**src/rtl/freq_meter.sv**
```systemverilog
// freq_meter: counts rising edges of a synchronized signal over a programmable gate window.
// Define FREQ_METER_PERIOD_EN to build the edge-to-edge period measurement.
module freq_meter #(
    parameter int GATE_W = 16,
    parameter int CNT_W  = 16
) (
    input  logic              inClk,
    input  logic              reset,
    input  logic              sigIn,
    input  logic              start,
    input  logic [GATE_W-1:0] gateLen,
    output logic              busy,
    output logic              done,
    output logic [CNT_W-1:0]  edgeCount,
    output logic              overflow,
    output logic [CNT_W-1:0]  period
);
    typedef enum logic [0:0] {IDLE = 1'b0, GATE = 1'b1} state_t;

    localparam logic [CNT_W-1:0]  CNT_MAX  = {CNT_W{1'b1}};
    localparam logic [CNT_W-1:0]  CNT_ONE  = CNT_W'(1);
    localparam logic [CNT_W-1:0]  CNT_ZERO = {CNT_W{1'b0}};
    localparam logic [GATE_W-1:0] GATE_ONE = GATE_W'(1);
    localparam logic [GATE_W-1:0] GATE_ZERO = {GATE_W{1'b0}};

    state_t            state_r;
    logic              s1_r, s2_r, s3_r;
    logic              edge_s;
    logic [GATE_W-1:0] gate_cnt_r;
    logic [CNT_W-1:0]  work_cnt_r;
    logic [CNT_W-1:0]  cnt_next_s;
    logic              work_ovf_r;
    logic              ovf_next_s;
    logic              last_cycle_s;

    assign edge_s       = s2_r & ~s3_r;
    assign last_cycle_s = (state_r == GATE) && (gate_cnt_r == GATE_ONE);

    // Working count and flag as they stand after this cycle's edge (saturating).
    always_comb begin
        cnt_next_s = work_cnt_r;
        ovf_next_s = work_ovf_r;
        if (edge_s) begin
            if (work_cnt_r == CNT_MAX) begin
                ovf_next_s = 1'b1;
            end else begin
                cnt_next_s = work_cnt_r + CNT_ONE;
            end
        end else begin
            cnt_next_s = work_cnt_r;
        end
    end

    // Synchronizer, gate FSM and registered result outputs.
    always_ff @(posedge inClk) begin
        if (!reset) begin
            state_r    <= IDLE;
            s1_r       <= 1'b0;
            s2_r       <= 1'b0;
            s3_r       <= 1'b0;
            gate_cnt_r <= GATE_ZERO;
            work_cnt_r <= CNT_ZERO;
            work_ovf_r <= 1'b0;
            busy       <= 1'b0;
            done       <= 1'b0;
            edgeCount  <= CNT_ZERO;
            overflow   <= 1'b0;
        end else begin
            s1_r <= sigIn;
            s2_r <= s1_r;
            s3_r <= s2_r;
            done <= 1'b0;
            case (state_r)
                IDLE: begin
                    if (start) begin
                        if (gateLen != GATE_ZERO) begin
                            gate_cnt_r <= gateLen;
                            work_cnt_r <= CNT_ZERO;
                            work_ovf_r <= 1'b0;
                            busy       <= 1'b1;
                            state_r    <= GATE;
                        end else begin
                            done      <= 1'b1;
                            edgeCount <= CNT_ZERO;
                            overflow  <= 1'b0;
                        end
                    end else begin
                        busy <= 1'b0;
                    end
                end
                GATE: begin
                    work_cnt_r <= cnt_next_s;
                    work_ovf_r <= ovf_next_s;
                    gate_cnt_r <= gate_cnt_r - GATE_ONE;
                    if (gate_cnt_r == GATE_ONE) begin
                        edgeCount <= cnt_next_s;
                        overflow  <= ovf_next_s;
                        done      <= 1'b1;
                        busy      <= 1'b0;
                        state_r   <= IDLE;
                    end else begin
                        busy <= 1'b1;
                    end
                end
                default: begin
                    busy    <= 1'b0;
                    state_r <= IDLE;
                end
            endcase
        end
    end

`ifdef FREQ_METER_PERIOD_EN
    logic [CNT_W-1:0] ival_r;
    logic [CNT_W-1:0] ival_next_s;
    logic [CNT_W-1:0] last_per_r;
    logic [CNT_W-1:0] per_next_s;
    logic             seen_r;
    logic [CNT_W-1:0] period_r;

    // ival_r restarts at 1 on each edge, so at the next edge it equals the edge spacing.
    always_comb begin
        ival_next_s = (ival_r == CNT_MAX) ? ival_r : (ival_r + CNT_ONE);
        per_next_s  = last_per_r;
        if (edge_s) begin
            ival_next_s = CNT_ONE;
            if (seen_r) begin
                per_next_s = ival_r;
            end else begin
                per_next_s = last_per_r;
            end
        end else begin
            per_next_s = last_per_r;
        end
    end

    // Period tracker, cleared on window start and published with the edge count.
    always_ff @(posedge inClk) begin
        if (!reset) begin
            ival_r     <= CNT_ZERO;
            last_per_r <= CNT_ZERO;
            seen_r     <= 1'b0;
            period_r   <= CNT_ZERO;
        end else if (state_r == IDLE) begin
            if (start) begin
                ival_r     <= CNT_ZERO;
                last_per_r <= CNT_ZERO;
                seen_r     <= 1'b0;
                if (gateLen == GATE_ZERO) begin
                    period_r <= CNT_ZERO;
                end else begin
                    period_r <= period_r;
                end
            end else begin
                period_r <= period_r;
            end
        end else begin
            ival_r     <= ival_next_s;
            last_per_r <= per_next_s;
            seen_r     <= seen_r | edge_s;
            if (last_cycle_s) begin
                period_r <= per_next_s;
            end else begin
                period_r <= period_r;
            end
        end
    end

    assign period = period_r;
`else
    assign period = CNT_ZERO;
`endif

endmodule

```
**config.mk**
```make
export PLATFORM = asap7
export DESIGN_NAME = freq_meter
export DESIGN_NICKNAME = d
export VERILOG_FILES = /design/src/rtl/freq_meter.sv
export SDC_FILE = /design/constraint.sdc
export NUM_CORES = 1
export LEC_CHECK = 0
export CORE_UTILIZATION = 60
export CORNER = BC
export DETAILED_ROUTE_END_ITERATION = 12
export DONT_BUFFER_PORTS = 1
export GPL_TIMING_DRIVEN = 1
export PLACE_DENSITY = 0.78
export SETUP_SLACK_MARGIN = 40.0
export SLEW_MARGIN = 10
export SYNTH_ARGS = -nofsm -noshare
export SYNTH_HDL_FRONTEND = slang
export SYNTH_SLANG_ARGS = --single-unit
```
**constraint.sdc**
```tcl
# times in ps, capacitances in fF
create_clock -name inClk -period 427 [get_ports inClk]
set_input_delay 42.7 -clock inClk [delete_from_list [all_inputs] [get_ports inClk]]
set_output_delay 42.7 -clock inClk [all_outputs]
set_load 2 [all_outputs]
```
==> reports/qor.csv, run 1 <==
metric;value;unit
syn-cell-area;51.5;um2
setup_ws;160;ps
setup.worst_path.start;state_r$_SDFF_PN0_;
largest_net_degree_at_the_start_of_global_routing;41;
dieArea;127;um2
required;460;ps
die-width;11.3;um
synth-seq-area-share;0.317;
finalHoldWorstSlack;2.41;ps
place_congestion;0.555;
core-area;84.8;um2
finalSetupTns;0;ps
clock_sink_count;56;
vias_in_the_first_global_route;3491;
arrival;300;ps
initial_core_util;0.608;
clk-insertion-delay-late;43;ps
grt.total_usage;0.0988;
p_int;0.272;mW
worst_setup_path_start_kind;flip-flop;
cts.hold.buffers_added;3;
top_regs;edgeCount (16), gate_cnt_r (16), work_cnt_r (16);
hold_viol_final;0;
hp-start;reset;
grt_setup_unrepaired;false;
vdd_drop_max;1.99;mV
routed-wl-m4;109;um
critical_path_buf_inv_count;3;
path_cells;INVx1, BUFx3, NOR3x1, AOI21x1, BUFx12, AND2x2, AO32x1;
overall_die_height;11.3;um
p_leak;31.0;nW
share_clk_of_total_power;0.251;
cp_slowest_cell;AOI21x1_ASAP7_75t_R;
max_stage_delay;45;ps
final_util;0.615;
max_cap_check_violation_count;0;
synthCells;432;
clk_pin_slew_worst_paths;36;ps
max_freq;3740;MHz
synth_warnings;1;
power.switching;0.109;mW
post_route_ant_nets;0;
max-clock-path-buffers;2;
globalRouteOverflowTotal;0;
drt_iter0_drc;128;
io_buffer_count;0;
worst_r2r_setup_slack;160;ps
clock_skew;4.98;ps
route.m3.wl;491;um
cp_top_family;buffers and inverters;
final_period_minus_worst_setup_slack;267;ps
synth-async-reset-ratio;0;
cts_tree;built;
syn_area_per_cell;0.119;um2
ctsRootBufferMaster;BUFx2_ASAP7_75t_R;
via_per_inst;7.74;
final-max-slew-violation-count;0;
post-route-period-util;0.626;
drt-total-wl;1.00;mm
worstReg2RegStart;state_r$_SDFF_PN0_;
grt_pass1_wl;1.64;mm
num_antenna_cells;0;
slew_headroom;0.621;
critPathCapture;work_cnt_r[5]$_SDFFE_PN0P_;
dr.pass1.iters;4;
synth-seq-cells;56;
dpl_worst_slack;168;ps
seq_power_share;0.565;
cts_buffers;5;
drt-m2-wl;368;um
timing.critical_path.depth;7;
dp_hpwl;694;um
comb_power_share;0.184;
htree_levels;2;
worst_r2r_path_depth;7;
critical_path_peak_fanout;35;
route.detailed.drc;0;
yosys_most_used_dff;DFFHQNx1_ASAP7_75t_R;
finish.net_count;439;
cp-end-kind;flip-flop;
layout-drive-gt1-share;0.220;
status;finished clean;
post_synth_num_cell_types;37;
maxUsedRoutingLayer;M5;
hold_path_class;primary input to flip-flop;
area_delta_synth_final;1.25;%
cts_resized;0;
ioPinCount;55;
report.final.setup_viol;0;
slew_of_the_pin_with_the_lowest_slew_margin;121;ps
routedWlPerCell;2.06;um
post_cts.repair.setup_buffers;0;
rr_endpoint;work_cnt_r[5]$_SDFFE_PN0P_;
power.switching_fraction;0.286;
vias;3767;
rows;34;
timing_worst_setup_path_type;flip-flop to flip-flop;
power.density_cell_area;7310;mW/mm2
[how the worst min path moves through the flow]
stage | slack [ps] | cells after the start | to
2_1_floorplan | 33 | 1 | s2_r$_SDFF_PN0_
3_3_place_gp | 33 | 1 | s2_r$_SDFF_PN0_
3_5_place_dp | 34 | 1 | s2_r$_SDFF_PN0_
4_1_cts | 0.7 | 1 | work_cnt_r[0]$_SDFFE_PN0P_
5_1_grt | 0.9 | 1 | edgeCount[9]$_SDFFE_PN0P_
6_report | 2 | 1 | work_cnt_r[0]$_SDFFE_PN0P_
[worst reg2reg max path: stages, from the launching register on]
cell and delay (ps):
DFFHQNx1_ASAP7_75t_R 43, INVx1_ASAP7_75t_R 8, BUFx3_ASAP7_75t_R 37, NOR3x1_ASAP7_75t_R 41
AOI21x1_ASAP7_75t_R 46, BUFx12_ASAP7_75t_R 37, AND2x2_ASAP7_75t_R 27, AO32x1_ASAP7_75t_R 19
[power groups by stage]
| stage | clock network [mW] | registers, mW | logic, mW |
|---|---|---|---|
| floorplan | 0 | 0.220 | 0.0715 |
| global placement | 0 | 0.223 | 0.0667 |
| detailed placement | 0 | 0.223 | 0.0680 |
| CTS | 0.0961 | 0.215 | 0.0698 |
| global route | 0.102 | 0.216 | 0.0734 |
| finish | 0.0955 | 0.216 | 0.0702 |
[stage by stage]
stage | area [um2] | total power, mW | cells
after floorplan | 52.2 | 0.292 | 447
after global placement | 51.0 | 0.289 | 476
after detailed placement | 51.3 | 0.291 | 477
after CTS | 52.2 | 0.381 | 487
after global routing | 52.2 | 0.391 | 487
final | 52.2 | 0.381 | 487
[routing by layer]
layer  vias to the layer above  track usage
M1                        1478            -
M2                        1988        0.223
M3                         264        0.203
M4                          37       0.0310
M5                           0       0.0218
M6                           0            0
M7                           -            0
[kinds of logic after synthesis]
kind of cell,share of synthesized area
buffers and inverters,0.107
AO/OA/AOI/OAI,0.238
other,0.000849
flip-flops,0.317
AND/OR/NAND/NOR,0.327
XOR/XNOR,0.00962
[placed cells by master (no fill, tap or decap), drive strengths merged, types with 5 or more instances in the layout]
master,count
NOR2,21
OR4,16
AO21,32
AND5,5
NAND2,14
OR2,5
AND4,11
BUF,13
NOR3,9
DFFHQN,56
INV,51
TIELO,16
AO32,13
OA21,20
AND2,29
AOI21,10
OR3,26
OA211,15
AND3,27
OAI21,6
[area by class of cell]
cell class	instances	area, um2
Timing Repair Buffer	6	0.627
Inverter	51	2.23
Tap cell	68	1.98
Clock buffer	7	0.671
Fill cell	463	32.6
Tie cell	16	0.700
Sequential cell	56	16.3
Multi-Input combinational cell	283	29.6
[cell usage after synthesis (13+ instances only)]
| cell | number | area (um2) |
|---|---|---|
| OA21x2_ASAP7_75t_R | 20 | 2.04 |
| NOR2x1_ASAP7_75t_R | 20 | 1.75 |
| AO32x1_ASAP7_75t_R | 13 | 1.52 |
| BUFx2_ASAP7_75t_R | 32 | 2.33 |
| DFFHQNx1_ASAP7_75t_R | 56 | 16.3 |
| OR4x1_ASAP7_75t_R | 15 | 1.53 |
| AO21x1_ASAP7_75t_R | 32 | 2.80 |
| INVx1_ASAP7_75t_R | 51 | 2.23 |
| OR3x1_ASAP7_75t_R | 25 | 2.19 |
| NAND2x1_ASAP7_75t_R | 14 | 1.22 |
| AND2x2_ASAP7_75t_R | 29 | 2.54 |
| OA211x2_ASAP7_75t_R | 15 | 1.75 |
| AND3x1_ASAP7_75t_R | 26 | 2.27 |
Note: power is estimated with default switching activity, not from simulation.
==> run 2: changes to the inputs <==
--- a/config.mk
+++ b/config.mk
@@ -5,7 +5,7 @@
 export SDC_FILE = /design/constraint.sdc
 export NUM_CORES = 1
 export LEC_CHECK = 0
-export CORE_UTILIZATION = 60
+export CORE_UTILIZATION = 57
 export CORNER = BC
 export DETAILED_ROUTE_END_ITERATION = 12
 export DONT_BUFFER_PORTS = 1
==> constraint.sdc (replaced) <==
# times in ps, capacitances in fF
create_clock -name inClk -period 230 [get_ports inClk]
set_input_delay 23 -clock inClk [delete_from_list [all_inputs] [get_ports inClk]]
set_output_delay 23 -clock inClk [all_outputs]
set_load 2 [all_outputs]
==> run 2 against run 1 <==
The run now ends with hold timing unresolved. Sequential share of layout area decreased by 3.4 points. Sequential power increased by 82%. Clock skew is 0.38 ps higher. Global-route usage increased by 0.42 points. Via count rose by 14%. Setup slack worse by 130 ps. Die area grew 4.3%. Combinational power up 140%. Routed wire length up 15%. Final area up 14%. Cell count is 16% higher. Sequential cell count stayed put. Critical path type unchanged.
==> reports/qor.csv, run 2 (synthesized netlist as in run 1, its figures left out) <==
metric;value;unit;change
mostFrequentLayoutCell;INVx1_ASAP7_75t_R;;
max-clock-path-buffers;2;;unchanged
io_buffer_count;0;;unchanged
nFillCells;459;;-0.86%
initial_core_util;0.594;;-0.0139
status;finished, violations left;;
top_regs;edgeCount (16), gate_cnt_r (16), work_cnt_r (16);;
setup_ws;33.8;ps;-126 ps
largest_net_degree_at_the_start_of_global_routing;51;;+24%
max_freq;5100;MHz;+36%
most-common-layout-cells;50 x INVx1_ASAP7_75t_R, 47 x BUFx3_ASAP7_75t_R, 44 x DFFHQNx1_ASAP7_75t_R, 33 x BUFx2_ASAP7_75t_R, 31 x AO21x1_ASAP7_75t_R;;
hold_viol_final;23;;+23
slew_of_the_pin_with_the_lowest_slew_margin;92.5;ps;-28.6 ps
slew_headroom;0.711;;+0.0893
cts_buffers;5;;unchanged
overall_die_height;11.5;um;+2.1%
clk-insertion-delay-late;45;ps;+2 ps
ff_latch_area;16.5;um2;+1.1%
globalRouteOverflowTotal;0;;unchanged
place_congestion;0.592;;+6.7%
worst_r2r_path_depth;6;;-1
p_leak;40.0;nW;+29%
finish.net_count;514;;+17%
hold_path_class;primary input to flip-flop;;
power.density_cell_area;12700;mW/mm2;+74%
ioPinCount;55;;unchanged
violations;hold timing;;
final-max-slew-violation-count;0;;unchanged
routedWlPerCell;2.04;um;-0.71%
die-width;11.5;um;+2.1%
vias_in_the_first_global_route;3887;;+11%
grt_pass1_wl;1.84;mm;+12%
multi_input_comb_area;30.1;um2;+1.8%
rows;34;;unchanged
drt_iter0_drc;122;;-4.7%
ctsRootBufferMaster;BUFx2_ASAP7_75t_R;;
grt_setup_unrepaired;true;;
clock_sink_count;56;;unchanged
dr.pass1.iters;4;;unchanged
max_cap_check_violation_count;0;;unchanged
layout-drive-gt1-share;0.380;;+0.160
core-area;86.8;um2;+2.3%
dieArea;132;um2;+4.3%
arrival;240;ps;-60 ps
worst_setup_path_start_kind;flip-flop;;
dpl_worst_slack;22.4;ps;-146 ps
required;274;ps;-186 ps
cts_tree;built;;
clk_pin_slew_worst_paths;39;ps;+3 ps
report.final.setup_viol;0;;unchanged
cp-end-kind;flip-flop;;
post_route_ant_nets;0;;unchanged
timing_worst_setup_path_type;flip-flop to flip-flop;;
drt-total-wl;1.15;mm;+15%
finalSetupTns;0;ps;unchanged
area_delta_synth_final;15.0;%;
via_per_inst;7.66;;-0.96%
vias;4313;;+14%
dp_hpwl;771;um;+11%
route.detailed.drc;0;;unchanged
finalHoldWorstSlack;-23.9;ps;-26.3 ps
vdd_drop_max;4.23;mV;+110%
final_period_minus_worst_setup_slack;196;ps;-71.1 ps
final_util;0.683;;+0.0676
grt.total_usage;0.103;;+0.00421
htree_levels;2;;unchanged
post-route-period-util;0.853;;+0.227
critical_path_peak_fanout;8;;-77%
clock_skew;5.36;ps;+0.383 ps
num_antenna_cells;0;;unchanged
min_path_cells;1;;unchanged
[run 2: cell count changes in the layout (fill, tap and decap cells not counted), sizes merged]
cell	change
INV	+1
NOR2	+1
BUF	+74
[run 2: area by class of cell]
cell class                 count  area share
tie                           16      0.0118
clock buffer                   7      0.0113
timing repair buffer          80       0.117
sequential                    56       0.279
inverter                      51      0.0379
tap                           68      0.0335
clock inverter                 1     0.00123
multi-input combinational    284       0.509
[run 2: stage by stage]
| stage | area (um2) | power, mW | hold slack, ps | std cells |
|---|---|---|---|---|
| final | 59.2 | 0.753 | -23.9 | 563 |
| after global routing | 59.2 | 0.770 | -17.3 | 563 |
| after CTS | 57.5 | 0.746 | -21.7 | 546 |
| after detailed placement | 52.6 | 0.547 | 25.5 | 492 |
| after global placement | 52.6 | 0.546 | 25.3 | 492 |
| after floorplan | 52.3 | 0.542 | 25.2 | 447 |
[run 2: power by group]
group / switching, mW / leakage [nW] / internal, mW
Clock: 0.120 / 0.538 / 0.0679
Combinational: 0.0882 / 29.8 / 0.0821
Sequential: 0.0115 / 9.68 / 0.383
Total: 0.220 / 40.0 / 0.533
[run 2: timing repair]
item	CTS	global route
cloned	1	0
endpoints found under the setup margin	37	36
hold endpoints to repair	48	28
hold buffers	22	5
pin swaps	12	13
setup buffers	23	12
gates resized for setup	14	10
[run 2: routing by layer]
metal | vias to the layer above | GRT usage | routed length (um)
M1 | 1630 | - | -
M6 | 0 | 0 | 0
M4 | 55 | 0.0326 | 147
M2 | 2275 | 0.220 | 371
M3 | 353 | 0.222 | 595
M7 | - | 0 | 0
M5 | 0 | 0.0235 | 35
[run 2: final timing paths]
check,startpoint,to,slack (ps)
setup / recovery,gate_cnt_r[14]$_SDFFE_PN0P_,edgeCount[4]$_SDFFE_PN0P_,34
hold / removal,reset,work_cnt_r[12]$_SDFFE_PN0P_,-24
setup reg to reg,gate_cnt_r[14]$_SDFFE_PN0P_,edgeCount[4]$_SDFFE_PN0P_,34
hold reg to reg,s1_r$_SDFF_PN0_,s2_r$_SDFF_PN0_,35
[run 2: worst max-delay path: stages, from the launching register on]
cell and delay [ps]:
DFFHQNx1_ASAP7_75t_R 46, INVx1_ASAP7_75t_R 10, OR5x1_ASAP7_75t_R 39, OA33x2_ASAP7_75t_R 47, BUFx6f_ASAP7_75t_R 22, AND3x1_ASAP7_75t_R 13, AO21x1_ASAP7_75t_R 15
==> run 3: changes to the inputs <==
--- a/config.mk
+++ b/config.mk
@@ -5,12 +5,13 @@
 export SDC_FILE = /design/constraint.sdc
 export NUM_CORES = 1
 export LEC_CHECK = 0
-export CORE_UTILIZATION = 57
+export ABC_AREA = 1
+export BUFFER_PORTS_ARGS = -buffer_cell BUFx4_ASAP7_75t_R
+export CORE_UTILIZATION = 53
 export CORNER = BC
 export DETAILED_ROUTE_END_ITERATION = 12
-export DONT_BUFFER_PORTS = 1
-export GPL_TIMING_DRIVEN = 1
-export PLACE_DENSITY = 0.78
+export GPL_TIMING_DRIVEN = 0
+export PLACE_DENSITY = 0.79
 export SETUP_SLACK_MARGIN = 40.0
 export SLEW_MARGIN = 10
 export SYNTH_ARGS = -nofsm -noshare
==> run 3 against run 2 <==
The flow now finishes without violations. Total power grew 11%. Synthesized cell count grew 5.3%. Register-to-register slack gained 4 ps.
==> reports/qor.csv, run 3 <==
metric;value;unit;change
via_per_inst;6.41;;-16%
finalSetupTns;0;ps;unchanged
setup_ws;37.6;ps;+3.78 ps
synth-seq-area-share;0.304;;-0.0127
post_dp_cell_area;60.4;um2;+15%
place_congestion;0.573;;-3.1%
syn_area_per_cell;0.118;um2;-1.1%
finish.net_count;578;;+12%
cts_tree;built;;
post_route_ant_nets;0;;unchanged
cp-end-kind;flip-flop;;
dr.pass1.iters;4;;unchanged
overall_die_height;12.1;um;+4.8%
max_freq;5200;MHz;+2.0%
max_cap_check_violation_count;0;;unchanged
max_stage_delay;51;ps;+4 ps
die-width;12.1;um;+4.8%
yosys-top-cells-count;56 x DFFHQNx1_ASAP7_75t_R, 56 x INVx1_ASAP7_75t_R, 52 x AOI21x1_ASAP7_75t_R;;
status;finished clean;;
globalRouteOverflowTotal;0;;unchanged
post_synth_num_cell_types;27;;-27%
synth-seq-cells;56;;unchanged
vdd_drop_max;4.42;mV;+4.3%
post_synth_main_area_contributors;DFFHQNx1_ASAP7_75t_R 30%, AOI21x1_ASAP7_75t_R 11%, OAI21x1_ASAP7_75t_R 8.9%, NOR2x1_ASAP7_75t_R 8.0%, NAND2x1_ASAP7_75t_R 7.7%;;
multi_input_comb_area;32.3;um2;+7.1%
arrival;236;ps;-4 ps
route.m3.wl;594;um;-0.17%
critical_path_peak_fanout;5;;-3
yosysTopAreaCellShare;0.304;;-0.0127
hold_path_class;primary input to flip-flop;;
ctsRootBufferMaster;BUFx2_ASAP7_75t_R;;
clk-insertion-delay-late;46;ps;about the same
clock_sink_count;56;;unchanged
path_cells;NAND2x2, NOR2x1, NAND2x1, NOR2x1, NAND2x1, OAI21x1, BUFx3, BUFx6f, OAI21x1, AOI21x1;;
routed-wl-m4;115;um;-22%
final-max-slew-violation-count;0;;unchanged
io_buffer_count;37;;+37
timing_worst_setup_path_type;flip-flop to flip-flop;;
grt.total_usage;0.0957;;-0.00731
rows;36;;+5.9%
dp_hpwl;814;um;+5.7%
routedWlPerCell;1.80;um;-12%
vias_in_the_first_global_route;3813;;-1.9%
grt_setup_unrepaired;true;;
htree_levels;2;;unchanged
drt-m2-wl;395;um;+6.5%
dpl_worst_slack;10.7;ps;-11.7 ps
clock_skew;5.67;ps;+0.310 ps
worst_r2r_path_depth;10;;+4
post_layout_nonfiller_instances;631;;+12%
fin_area;65.9;um2;+11%
post-route-period-util;0.837;;-0.0165
worst_r2r_setup_slack;38;ps;+4 ps
ioPinCount;55;;unchanged
cp_slowest_cell;DFFHQNx1_ASAP7_75t_R;;
ff_latch_area;16.4;um2;-0.62%
cts_buffers;5;;unchanged
place.detailed.instances;579;;+18%
mostFrequentLayoutCell;INVx1_ASAP7_75t_R;;
nFillCells;534;;+16%
most-common-layout-cells;54 x INVx1_ASAP7_75t_R, 52 x AOI21x1_ASAP7_75t_R, 51 x DFFHQNx1_ASAP7_75t_R, 46 x NOR2x1_ASAP7_75t_R;;
synth_warnings;1;;unchanged
largest_net_degree_at_the_start_of_global_routing;18;;-65%
report.final.setup_viol;0;;unchanged
power.density_cell_area;12700;mW/mm2;-0.35%
num_antenna_cells;0;;unchanged
final_period_minus_worst_setup_slack;192;ps;-3.78 ps
vias;4047;;-6.2%
area_delta_synth_final;22.9;%;
grt_pass1_wl;1.81;mm;-1.3%
slew_of_the_pin_with_the_lowest_slew_margin;55.7;ps;-36.9 ps
yosysTopAreaCell;DFFHQNx1_ASAP7_75t_R;;
synth-async-reset-ratio;0;;unchanged
drt_iter0_drc;40;;-67%
core-area;97.1;um2;+12%
initial_core_util;0.553;;-0.0411
hold_viol_final;0;;-100%
syn-cell-area;53.7;um2;+4.2%
min_path_cells;3;;+2
layout-drive-gt1-share;0.347;;-0.0327
p_leak;43.2;nW;+8.0%
top_regs;edgeCount (16), gate_cnt_r (16), work_cnt_r (16);;
clk_pin_slew_worst_paths;40;ps;about the same
required;274;ps;about the same
route.detailed.drc;0;;unchanged
worst_setup_path_start_kind;flip-flop;;
dieArea;145;um2;+9.9%
max-clock-path-buffers;2;;unchanged
power.total;0.835;mW;+11%
synthCells;455;;+5.3%
yosys_most_used_dff;DFFHQNx1_ASAP7_75t_R;;
slew_headroom;0.826;;+0.115
drt-total-wl;1.14;mm;-0.96%
## run 3: cell count changes in the layout (fill, tap and decap cells not counted), sizes merged, moves of 25 or more
cell / previous run / this run
AOI21: 10 / 52
BUF: 87 / 124
NAND2: 14 / 52
NOR2: 22 / 53
OAI21: 6 / 41
OR3: 26 / 1
## run 3: cell type report
type                            instances  area share
Inverter                               58      0.0394
Clock buffer                            7      0.0108
Buffer                                 36      0.0489
Tap cell                               72      0.0318
Timing Repair Buffer                   81       0.119
Clock inverter                          1     0.00177
Sequential cell                        56       0.249
Tie cell                               16      0.0106
Multi-Input combinational cell        304       0.489
## run 3: path summary, 6_finish.rpt
path	start	to
worst max-delay path	gate_cnt_r[3]$_SDFFE_PN0P_	edgeCount[9]$_SDFFE_PN0P_
worst min-delay path	sigIn	s1_r$_SDFF_PN0_
worst max register to register	gate_cnt_r[3]$_SDFFE_PN0P_	edgeCount[9]$_SDFFE_PN0P_
worst min register to register	s1_r$_SDFF_PN0_	s2_r$_SDFF_PN0_
## run 3: through the flow
| stage | hold slack (ps) | util |
|---|---|---|
| finish | 1.82 | 0.679 |
| global route | 0.577 | 0.679 |
| CTS | 2.52 | 0.664 |
| detailed placement | 33.3 | 0.623 |
| global placement | 33.3 | 0.623 |
| floorplan | 25.2 | - |
## run 3: per-layer routing
metal | track usage | part of all wire
M3 | 0.206 | 0.52
M2 | 0.211 | 0.35
M7 | 0 | 0
M4 | 0.0231 | 0.10
M6 | 0 | 0
M5 | 0.0202 | 0.027
## run 3: repair_timing
action | CTS | global route
pin swaps | 16 | 33
hold buffers | 1 | 0
endpoints found under the setup margin | 52 | 39
setup buffers | 30 | 10
gates resized for setup | 10 | 10
endpoints found under the hold margin | 1 | 0
cloned | 2 | 1
## run 3: worst max-delay path: cells and delay by family (launching register included)
kind,cells,cell delay [ps]
flip-flops,1,51
AND/OR/NAND/NOR,5,64
buffers and inverters,2,34
AO/OA/AOI/OAI,3,38
## run 3: power by group
part / switching, mW / internal [mW] / total, mW / leakage, nW
Clock: 0.126 / 0.0751 / 0.201 / 0.631
Combinational: 0.130 / 0.103 / 0.233 / 33.2
Sequential: 0.0144 / 0.387 / 0.401 / 9.34
Total: 0.271 / 0.564 / 0.835 / 43.2
## run 3: cell families after synthesis
group                     synth area share
and+or+nand+nor                      0.294
DFF                                  0.304
other                             0.000815
xor gates and xnor gates            0.0209
AOI/OAI and AO/OA                    0.278
buffers and inverters                0.102
